### config.mk
export PLATFORM = ihp-sg13g2
export DESIGN_NAME = vga_timing_gen
export DESIGN_NICKNAME = d
export VERILOG_FILES = /design/src/rtl/vga_pkg.sv /design/src/rtl/vga_pixel_counter.sv /design/src/rtl/vga_timing_gen.sv
export SDC_FILE = /design/constraint.sdc
export NUM_CORES = 1
export LEC_CHECK = 0
export BUFFER_PORTS_ARGS = -buffer_cell sg13g2_buf_2
export CAP_MARGIN = 40
export CORE_AREA = 35 35 133 136
export CTS_CLUSTER_SIZE = 4
export DETAILED_ROUTE_END_ITERATION = 6
export DIE_AREA = 0 0 168 171
export GPL_ROUTABILITY_DRIVEN = 0
export PLACE_DENSITY_LB_ADDON = 0.25
export SYNTH_ARGS = -nofsm -noshare
export SYNTH_HDL_FRONTEND = slang
export SYNTH_SLANG_ARGS = --single-unit
### constraint.sdc
create_clock -name clk -period 1.35 [get_ports clk]
set_clock_uncertainty 0.15 [all_clocks]
set_input_delay 0.135 -clock clk [delete_from_list [all_inputs] [get_ports clk]]
set_output_delay 0.135 -clock clk [all_outputs]
set_load 0.05 [all_outputs]
### src/rtl/vga_pkg.sv
// vga_pkg: shared VGA timing constants and RGB332 field layout.
// Default timing is 640x480 @ 60 Hz with a 25 MHz pixel clock derived from
// a 50 MHz system clock. Renderers and sprite blocks import the same values
// so that every block agrees on the frame geometry and the colour packing.
package vga_pkg;

  // Horizontal timing, in pixels
  localparam int H_VISIBLE_DEF = 640;
  localparam int H_FRONT_DEF   = 16;
  localparam int H_SYNC_DEF    = 96;
  localparam int H_BACK_DEF    = 48;
  localparam int H_TOTAL_DEF   = H_VISIBLE_DEF + H_FRONT_DEF + H_SYNC_DEF + H_BACK_DEF;

  // Vertical timing, in lines
  localparam int V_VISIBLE_DEF = 480;
  localparam int V_FRONT_DEF   = 10;
  localparam int V_SYNC_DEF    = 2;
  localparam int V_BACK_DEF    = 33;
  localparam int V_TOTAL_DEF   = V_VISIBLE_DEF + V_FRONT_DEF + V_SYNC_DEF + V_BACK_DEF;

  // System clocks per pixel
  localparam int CLK_DIV_DEF   = 2;

  // Width of the pixel_x / pixel_y coordinate buses
  localparam int COORD_W       = 10;

  // RGB332 field positions inside an 8-bit colour byte
  localparam int RGB_R_MSB = 7;
  localparam int RGB_R_LSB = 5;
  localparam int RGB_G_MSB = 4;
  localparam int RGB_G_LSB = 2;
  localparam int RGB_B_MSB = 1;
  localparam int RGB_B_LSB = 0;

  typedef struct packed {
    logic [2:0] r;
    logic [2:0] g;
    logic [1:0] b;
  } rgb332_t;

  // Split a packed RGB332 byte into its colour fields.
  function automatic rgb332_t rgb332_split(input logic [7:0] c);
    rgb332_t f;
    f.r = c[RGB_R_MSB:RGB_R_LSB];
    f.g = c[RGB_G_MSB:RGB_G_LSB];
    f.b = c[RGB_B_MSB:RGB_B_LSB];
    return f;
  endfunction

endpackage

### src/rtl/vga_pixel_counter.sv
// vga_pixel_counter: clock divider plus horizontal/vertical position counters.
// Ports:
//   clk        - system clock, rising edge
//   reset      - asynchronous active-high reset
//   pixel_x    - horizontal position, 0..H_TOTAL-1
//   pixel_y    - vertical position, 0..V_TOTAL-1
//   pixel_tick - one-clk pulse, high while the divider sits at CLK_DIV-1
//   frame_wrap - one-clk pulse on the tick that wraps (H_TOTAL-1,V_TOTAL-1) to (0,0)
module vga_pixel_counter
  import vga_pkg::*;
#(
  parameter int H_TOTAL = H_TOTAL_DEF,
  parameter int V_TOTAL = V_TOTAL_DEF,
  parameter int CLK_DIV = CLK_DIV_DEF
) (
  input  logic               clk,
  input  logic               reset,
  output logic [COORD_W-1:0] pixel_x,
  output logic [COORD_W-1:0] pixel_y,
  output logic               pixel_tick,
  output logic               frame_wrap
);

  localparam int DIV_W = (CLK_DIV > 1) ? $clog2(CLK_DIV) : 1;
  localparam logic [DIV_W-1:0]   DIV_LAST = DIV_W'(CLK_DIV - 1);
  localparam logic [COORD_W-1:0] X_LAST   = COORD_W'(H_TOTAL - 1);
  localparam logic [COORD_W-1:0] Y_LAST   = COORD_W'(V_TOTAL - 1);

  logic [DIV_W-1:0]   div_q, div_d;
  logic [COORD_W-1:0] x_q, x_d;
  logic [COORD_W-1:0] y_q, y_d;
  logic               tick;

  always_comb begin
    // Gating with reset keeps the tick low during reset even when CLK_DIV=1,
    // where the divider would otherwise always sit on its last value.
    tick  = (div_q == DIV_LAST) && !reset;
    div_d = tick ? '0 : div_q + 1'b1;
    x_d   = x_q;
    y_d   = y_q;
    if (tick) begin
      if (x_q == X_LAST) begin
        x_d = '0;
        y_d = (y_q == Y_LAST) ? '0 : y_q + 1'b1;
      end else begin
        x_d = x_q + 1'b1;
      end
    end
  end

  always_ff @(posedge clk or posedge reset) begin
    if (reset) begin
      div_q <= '0;
      x_q   <= '0;
      y_q   <= '0;
    end else begin
      div_q <= div_d;
      x_q   <= x_d;
      y_q   <= y_d;
    end
  end

  assign pixel_x    = x_q;
  assign pixel_y    = y_q;
  assign pixel_tick = tick;
  assign frame_wrap = tick && (x_q == X_LAST) && (y_q == Y_LAST);

endmodule

### src/rtl/vga_timing_gen.sv
// vga_timing_gen: VGA raster timing with a registered colour/sync output stage.
// Ports:
//   clk, reset         - system clock; asynchronous active-high reset
//   pixel_x, pixel_y   - current raster position (pre-output-register)
//   pixel_tick         - one-clk pulse per pixel period
//   video_on           - current position is inside the visible window
//   frame_start        - one-clk pulse on the tick that wraps to (0,0)
//   color_in           - RGB332 colour for the current position, from renderers
//   vga_r/vga_g/vga_b  - registered colour, blanked outside the visible window
//   hsync, vsync       - registered active-low sync
// Colour and sync are both registered on the pixel tick, so they lag
// pixel_x/pixel_y by exactly one pixel and stay aligned with each other.
module vga_timing_gen
  import vga_pkg::*;
#(
  parameter int H_VISIBLE = H_VISIBLE_DEF,
  parameter int H_FRONT   = H_FRONT_DEF,
  parameter int H_SYNC    = H_SYNC_DEF,
  parameter int H_BACK    = H_BACK_DEF,
  parameter int V_VISIBLE = V_VISIBLE_DEF,
  parameter int V_FRONT   = V_FRONT_DEF,
  parameter int V_SYNC    = V_SYNC_DEF,
  parameter int V_BACK    = V_BACK_DEF,
  parameter int CLK_DIV   = CLK_DIV_DEF
) (
  input  logic               clk,
  input  logic               reset,
  output logic [COORD_W-1:0] pixel_x,
  output logic [COORD_W-1:0] pixel_y,
  output logic               pixel_tick,
  output logic               video_on,
  output logic               frame_start,
  input  logic [7:0]         color_in,
  output logic [2:0]         vga_r,
  output logic [2:0]         vga_g,
  output logic [1:0]         vga_b,
  output logic               hsync,
  output logic               vsync
);

  localparam int H_TOTAL = H_VISIBLE + H_FRONT + H_SYNC + H_BACK;
  localparam int V_TOTAL = V_VISIBLE + V_FRONT + V_SYNC + V_BACK;

  localparam logic [COORD_W-1:0] H_VIS_C   = COORD_W'(H_VISIBLE);
  localparam logic [COORD_W-1:0] H_SYNC_LO = COORD_W'(H_VISIBLE + H_FRONT);
  localparam logic [COORD_W-1:0] H_SYNC_HI = COORD_W'(H_VISIBLE + H_FRONT + H_SYNC);
  localparam logic [COORD_W-1:0] V_VIS_C   = COORD_W'(V_VISIBLE);
  localparam logic [COORD_W-1:0] V_SYNC_LO = COORD_W'(V_VISIBLE + V_FRONT);
  localparam logic [COORD_W-1:0] V_SYNC_HI = COORD_W'(V_VISIBLE + V_FRONT + V_SYNC);

  logic    tick;
  logic    hsync_raw, vsync_raw;
  rgb332_t rgb_q, rgb_d;
  logic    hsync_q, hsync_d;
  logic    vsync_q, vsync_d;

  vga_pixel_counter #(
    .H_TOTAL (H_TOTAL),
    .V_TOTAL (V_TOTAL),
    .CLK_DIV (CLK_DIV)
  ) u_counter (
    .clk        (clk),
    .reset      (reset),
    .pixel_x    (pixel_x),
    .pixel_y    (pixel_y),
    .pixel_tick (tick),
    .frame_wrap (frame_start)
  );

  always_comb begin
    video_on  = (pixel_x < H_VIS_C) && (pixel_y < V_VIS_C);
    // Raw sync conditions are active-low: low inside the sync window.
    hsync_raw = !((pixel_x >= H_SYNC_LO) && (pixel_x < H_SYNC_HI));
    vsync_raw = !((pixel_y >= V_SYNC_LO) && (pixel_y < V_SYNC_HI));

    rgb_d   = rgb_q;
    hsync_d = hsync_q;
    vsync_d = vsync_q;
    if (tick) begin
      rgb_d   = video_on ? rgb332_split(color_in) : '0;
      hsync_d = hsync_raw;
      vsync_d = vsync_raw;
    end
  end

  always_ff @(posedge clk or posedge reset) begin
    if (reset) begin
      rgb_q   <= '0;
      hsync_q <= 1'b1;
      vsync_q <= 1'b1;
    end else begin
      rgb_q   <= rgb_d;
      hsync_q <= hsync_d;
      vsync_q <= vsync_d;
    end
  end

  assign pixel_tick = tick;
  assign vga_r      = rgb_q.r;
  assign vga_g      = rgb_q.g;
  assign vga_b      = rgb_q.b;
  assign hsync      = hsync_q;
  assign vsync      = vsync_q;

endmodule

# [Word-level counts from Yosys, hierarchy flattened]
# Cells that the tools add are included.
[word_totals] register_bits=31 inputBits=10 out_inout_bits=33
[op_classes] n_addsub=3 magnitude_cmp=6 eq_ne=2 mux=4 n_reduce_logical=10
[op_table] op="$add 10x1->10 const B" n=2
[op_table] op="$eq 10x10->1 const B" n=2
[op_table] op="$lt 10x10->1 const B" n=2
[op_table] op="$lt 10x9->1 const B" n=2
[op_table] op="$mux 10" n=2
[op_table] op="$ge 10x10->1 const B" n=1
[op_table] op="$ge 10x9->1 const B" n=1
[op_table] op="$mux 8" n=1
[op_table] op="$logic_and 1x1->1" n=6
[op_table] op="$logic_not 1->1" n=3
[op_table] op="$reduce_and 2->1" n=1
[op_table] op="$add 1x1->1 const B" n=1
[op_table] op="$mux 1" n=1

# [Logic depth before layout (Yosys ltp)]
# Gate-level depths: netlist (run 1).
[depth] word_depth=4 ltp_mapped=6 mapped_depth_nobuf=4

# [Cells and area by module]
# From an unflattened synthesis (run 1), not the netlist that was laid out.
[hier_totals] hier_cells=149 area_unflattened_um2=2734.3
[modules_own_cells] mod="vga_pixel_counter" instances=1 cells_each=94 area_each_um2=1827.1 seq_area_each_um2=1028.8
[modules_own_cells] mod="vga_timing_gen" instances=1 cells_each=55 area_each_um2=907.2 seq_area_each_um2=489.9

# [Least setup slack after synthesis (run 1)]
# OpenSTA, ideal clock, no wires.
[synth_path] kind="register to output" from="register u_counter.x_q[0], in the netlist u_counter.pixel_x[0]" to="output frame_start" arrival_time_ps=1404 path_slack_ps=-339 stages_incl_launch_ff=5 cell_sequence="dfrbpq_1 nand4_1 or2_1 buf_4 nor3_1"
[synth_between] elab_chain_cells=3
[synth_lines] item="start, declared" line="vga_pixel_counter.sv:30" source="logic [COORD_W-1:0] x_q, x_d;"
[synth_lines] item="start signal, assigned" line="vga_pixel_counter.sv:54" source="x_q <= '0;"
[synth_lines] item="start signal, assigned" line="vga_pixel_counter.sv:58" source="x_q <= x_d;"
[synth_lines] item="$eq 10x10->1" line="vga_pixel_counter.sv:66" source="assign frame_wrap = tick && (x_q == X_LAST) && (y_q == Y_LAST);"
[synth_lines] item="$logic_and 1x1->1 (2 in a row)" line="vga_pixel_counter.sv:66"
[synth_lines] item="end, declared" line="vga_timing_gen.sv:32" source="output logic frame_start,"
# No other way between the ends.

# [Worst setup path after layout (run 1)]
[layout_path] from="register u_counter.x_q[5], in the netlist u_counter.pixel_x[5]" to="output frame_start"
# The elaborated chain is that of the path after synthesis.

==> results of run 1 <==
## power by group
part	internal, mW	total [mW]	switching [mW]
clock	0.296	0.529	0.233
combinational	0.154	0.437	0.283
sequential	1.35	1.39	0.0458
## cells by family (layout without fill, tap and decap cells)
group / count (synthesis) / after routing / share of synthesized area
XOR/XNOR: 14 / 14 / 0.0729
multiplexers: 1 / 1 / 0.00651
AND/OR/NAND/NOR: 74 / 74 / 0.245
buffers and inverters: 23 / 116 / 0.0508
AO/OA/AOI/OAI: 22 / 22 / 0.0794
flip-flops: 31 / 31 / 0.545
## critical path, cell delays in order, from the launching register on
cell and delay (ns):
dfrbpq_2 0.22, nor2_2 0.11, nand4_1 0.11, buf_2 0.13, nor3_2 0.13, buf_8 0.12
## repair_timing
action,4_1_cts,5_1_grt
pin swaps,4,6
hold endpoints to repair,8,0
setup buffers,5,5
resized for setup,7,7
hold buffers,8,0
endpoints found under the setup margin,1,7
## how the worst max path moves through the flow
stage                                 endpoint  slack (ns)
after global routing               frame_start       -0.08
after global placement    u_counter.pixel_y[4]        0.11
after floorplan           u_counter.pixel_y[4]      -0.004
final                              frame_start        0.01
after detailed placement  u_counter.pixel_y[5]        0.08
after CTS                          frame_start       0.002
## metal layers
metal	GRT usage	vias up	share of wire
Metal2	0.0884	656	0.55
Metal4	0	0	0.017
Metal3	0.0527	25	0.43
Metal1	-	772	-
Metal5	0	-	0
## sequential cells by signal (all words and copies together) (netlist names)
| register | count |
|---|---|
| vga_g | 3 |
| u_counter.pixel_y | 10 |
| u_counter.pixel_x | 10 |
| hsync | 1 |
| vga_r | 3 |
| vsync | 1 |
| vga_b | 2 |
| u_counter.div_q | 1 |
## layout by cell type (no fill, tap or decap), drive strengths merged
cell type,count
a221oi,2
inv,19
xnor2,13
a21oi,1
or2,2
nor2b,2
nand3,9
and3,1
o21ai,15
nor2,7
a21o,2
nand2b,2
xor2,1
mux2,1
dfrbpq,31
nand4,10
and4,2
dlygate4sd3,8
and2,6
a22oi,2
nand3b,2
nor3,6
nor4,5
or4,1
nand2,19
buf,89
## final cells by class
cell class | instances | area (µm²)
inverter | 18 | 98.0
sequential | 31 | 1540
clock inverter | 1 | 5.44
multi-input combinational | 111 | 1190
fill | 602 | 5480
timing repair buffer | 82 | 771
clock buffer | 15 | 174
## through the flow
stage                     instance area [µm²]  power [mW]
final                                    3770        2.36
after global placement                   3310        1.80
after global routing                     3770        2.46
after detailed placement                 3310        1.80
after floorplan                          2810        1.66
after CTS                                3690        2.38
==> flow_summary.toml, run 1 <==
[worst_setup_path]
cp-startpoint = "u_counter.pixel_x[5]"
critPathLaunchType = "flip-flop"
arrival_ns = 1.05
rrSetupSlack_ns = 0.07
required_ns = 1.07
critPathMaxFanout = 7
crit_type = "flip-flop to output pin"
critical_path.endpoint_type = "output pin"
worst_r2r_endpoint = "u_counter.pixel_y[4]"
r2r_start = "u_counter.pixel_x[0]"
r2r_cells = 5

[status]
outcome = "finished, final reports clean"

[floorplan]
ios = 43
initial_core_util = 0.301
core_mm2 = 0.00925
tap-cell-count = 0
die-area_mm2 = 0.0287
die_y_um = 171
fp-row-count = 25
die_w_um = 168

[clocking]
cts_buffer_depth = 2
numClockSinks = 31
h-tree-depth = 3
clkTransAtPathRegs_ns = 0.04
cts-root-buf = "buf_4"
cts_tree = "done"
numCtsBuffers = 9
worst_skew_pair.late_latency_ns = 0.22

[drt]
viasPerCell = 5.63
ant_nets = 0
wl_metal3_mm = 3.07
route.metal4.wl_um = 118
drt_iter0_markers = 76
firstDrtPassIters = 4
via_count = 1453
wl_metal2_mm = 3.86
drcViolationCount = 0
wl_per_cell_um = 27.3
routed_wirelength_mm = 7.05

[logic_synthesis]
synthTopCellsByCount = "dfrbpq_1, nand2_1, inv_1"
avgSynthCellArea_um2 = 16.9
yosysMostFrequentCell = "dfrbpq_1"
yosysWarnings = 1
synth_top_cell_by_area = "dfrbpq_1"
ys_ff_latch = 31
syn_inst = 165
ys.flop_type = "dfrbpq_1"
yosys.area.top_type_share = 0.545
ys_seq_area_frac = 0.545
yosysUniqueCellTypes = 28
synth_area_leaders = "dfrbpq_1, xnor2_1, nand2_1, o21ai_1, nand4_1"
syn-cell-area_mm2 = 0.00279
syn-num-nets = 175

[placed_design]
placed_cells = 225
dp_slack_ns = 0.0848
hpwl_mm = 5.25
io_buffers = 42

[grt]
grtUsageTotal = 0.0343
antenna_found_initial = 0
grt_overflow = 0
first_global_vias = 1528
grt_pass1_wl_mm = 10.6
grt_max_degree = 9

[sta]
fin_ws_ns = 0.0139
hold_viol_final = 0
period_share = 0.990
setup-violations-final = 0
slew_headroom = 0.905
max_freq_mhz = 748
timing.hold.ws_ns = 0.111
layout_min_cycle_time_ns = 1.34
fin_setup_tns_ns = 0
max_slew.worst_pin.slew_ns = 0.238
finalMaxSlewViolations = 0
fanout_violations = 0
rsz0062_at_grt = "yes"

[finish]
layout-drive-gt1-share = 0.291
utilization = 0.408
diodes = 0
syn2layout_area_growth_pct = 35.4
fin_nets = 263
instances_no_fill = 258

[power]
cellLeakagePower_nw = 357
powerDensity_mw_per_mm2 = 626
vdd_drop_max_uv = 8730

[min_path]
min_path_type = "input pin to asynchronous set/reset pin"

[run]
cap_violations = 0
(Power assumes the default switching activity.)
==> inputs of run 2 (changes only) <==
--- a/config.mk
+++ b/config.mk
@@ -13,6 +13,7 @@
 export DIE_AREA = 0 0 168 171
 export GPL_ROUTABILITY_DRIVEN = 0
 export PLACE_DENSITY_LB_ADDON = 0.25
+export RECOVER_POWER = 25
 export SYNTH_ARGS = -nofsm -noshare
 export SYNTH_HDL_FRONTEND = slang
 export SYNTH_SLANG_ARGS = --single-unit
==> run 2 against run 1 <==
Effect of this change:
- global-route usage did not move
- total power barely moved
- core utilization barely moved
- worst hold slack improved by 0.0045 ns
- combinational power barely moved
- routed wire length did not move
- final cell count did not move
==> flow_summary.toml, run 2 (synthesis results as in run 1) <==
[sta]
setup-violations-final = 0
hold_viol_final = 0
period_share = 0.990
fanout_violations = 0
finalMaxSlewViolations = 0
rsz0062_at_grt = "yes"
slew_headroom = 0.905
max_slew.worst_pin.slew_ns = 0.238
max_freq_mhz = 748
layout_min_cycle_time_ns = 1.34

[clocking]
worst_skew_pair.late_latency_ns = 0.22
h-tree-depth = 3
numCtsBuffers = 9
clkTransAtPathRegs_ns = 0.04
cts-root-buf = "buf_4"
numClockSinks = 31
cts_tree = "done"
cts_buffer_depth = 2

[drt]
wl_per_cell_um = 27.3
viasPerCell = 5.64
drcViolationCount = 0
routed_wirelength_mm = 7.05
drt_iter0_markers = 74
via_count = 1454
ant_nets = 0
firstDrtPassIters = 4

[placed_design]
io_buffers = 42
hpwl_mm = 5.25
placed_cells = 225
placed_cell_area_mm2 = 0.00331

[power]
powerDensity_mw_per_mm2 = 626
vdd_drop_max_uv = 8730
cellLeakagePower_nw = 357

[worst_setup_path]
critPathMaxFanout = 7
critical_path.endpoint_type = "output pin"
required_ns = 1.07
r2r_start = "u_counter.pixel_x[0]"
arrival_ns = 1.05
crit_type = "flip-flop to output pin"
critPathLaunchType = "flip-flop"
cp-startpoint = "u_counter.pixel_x[5]"

[grt]
grtUsageTotal = 0.0343
antenna_found_initial = 0
grt_overflow = 0
first_global_vias = 1528
grt_max_degree = 9
grt_pass1_wl_mm = 10.6

[run]
cap_violations = 0

[floorplan]
die-area_mm2 = 0.0287
initial_core_util = 0.301
tap-cell-count = 0
ios = 43
die_w_um = 168
core_mm2 = 0.00925
fp-row-count = 25
die_y_um = 171

[finish]
instances_no_fill = 258
multi_input_area_mm2 = 0.00119
fin_nets = 263
fillerInstances = 603
utilization = 0.407
diodes = 0
syn2layout_area_growth_pct = 35.3
final_cell_mix = "buf_2, buf_1, dfrbpq_1"
regArea_mm2 = 0.00154
final_common_cell = "buf_2"
fin_area_mm2 = 0.00377
layout-drive-gt1-share = 0.287

[min_path]
min_path_type = "input pin to asynchronous set/reset pin"

[status]
outcome = "finished, final reports clean"
[run 2: layout make-up]
type / instances / area share
clock buffer: 15 / 0.0462
timing repair buffer: 82 / 0.204
clock inverter: 1 / 0.00144
multi-input combinational: 111 / 0.315
inverter: 18 / 0.0260
sequential: 31 / 0.408
[run 2: per-layer routing]
layer	global-route usage	vias to the layer above	wire, µm
Metal5	0	-	0
Metal4	0	0	123
Metal3	0.0527	27	3060
Metal2	0.0884	655	3860
Metal1	-	772	-
[run 2: repair_timing]
action / in CTS / in global routing
pin swaps: 4 / 6
setup buffers: 5 / 5
gates resized for setup: 7 / 7
endpoints found under the setup margin: 1 / 7
endpoints found under the hold margin: 8 / 0
hold buffers: 8 / 0
[run 2: path summary, 6_finish.rpt]
path	cells after the start	slack, ns	to
hold reg to reg	1	0.12	u_counter.div_q
max in group asynchronous	3	0.62	u_counter.pixel_x[1]
setup reg to reg	5	0.07	u_counter.pixel_y[4]
setup / recovery	5	0.01	frame_start
hold / removal	2	0.12	vga_g[2]
min in group clk	1	0.12	u_counter.div_q
[run 2: critical path, cell delays in order, from the launching register on]
cell and delay, ns:
dfrbpq_2 0.22, nor2_2 0.11, nand4_1 0.11, buf_2 0.13
nor3_2 0.13, buf_8 0.12
[run 2: metrics by stage]
step                worst slack, ns  setup TNS [ns]  hold WS [ns]  total power, mW
floorplan                  -0.00444        -0.00825        0.0873             1.66
global placement              0.113               0         0.102             1.80
detailed placement           0.0848               0         0.106             1.80
CTS                         0.00215               0         0.104             2.38
global route                -0.0838         -0.0838         0.137             2.46
finish                       0.0139               0         0.116             2.36
[run 2: report_power, final]
part / switching (mW) / total (mW) / internal [mW]
registers: 0.0458 / 1.39 / 1.35
clock network: 0.233 / 0.529 / 0.296
logic: 0.283 / 0.437 / 0.154
total: 0.561 / 2.36 / 1.80
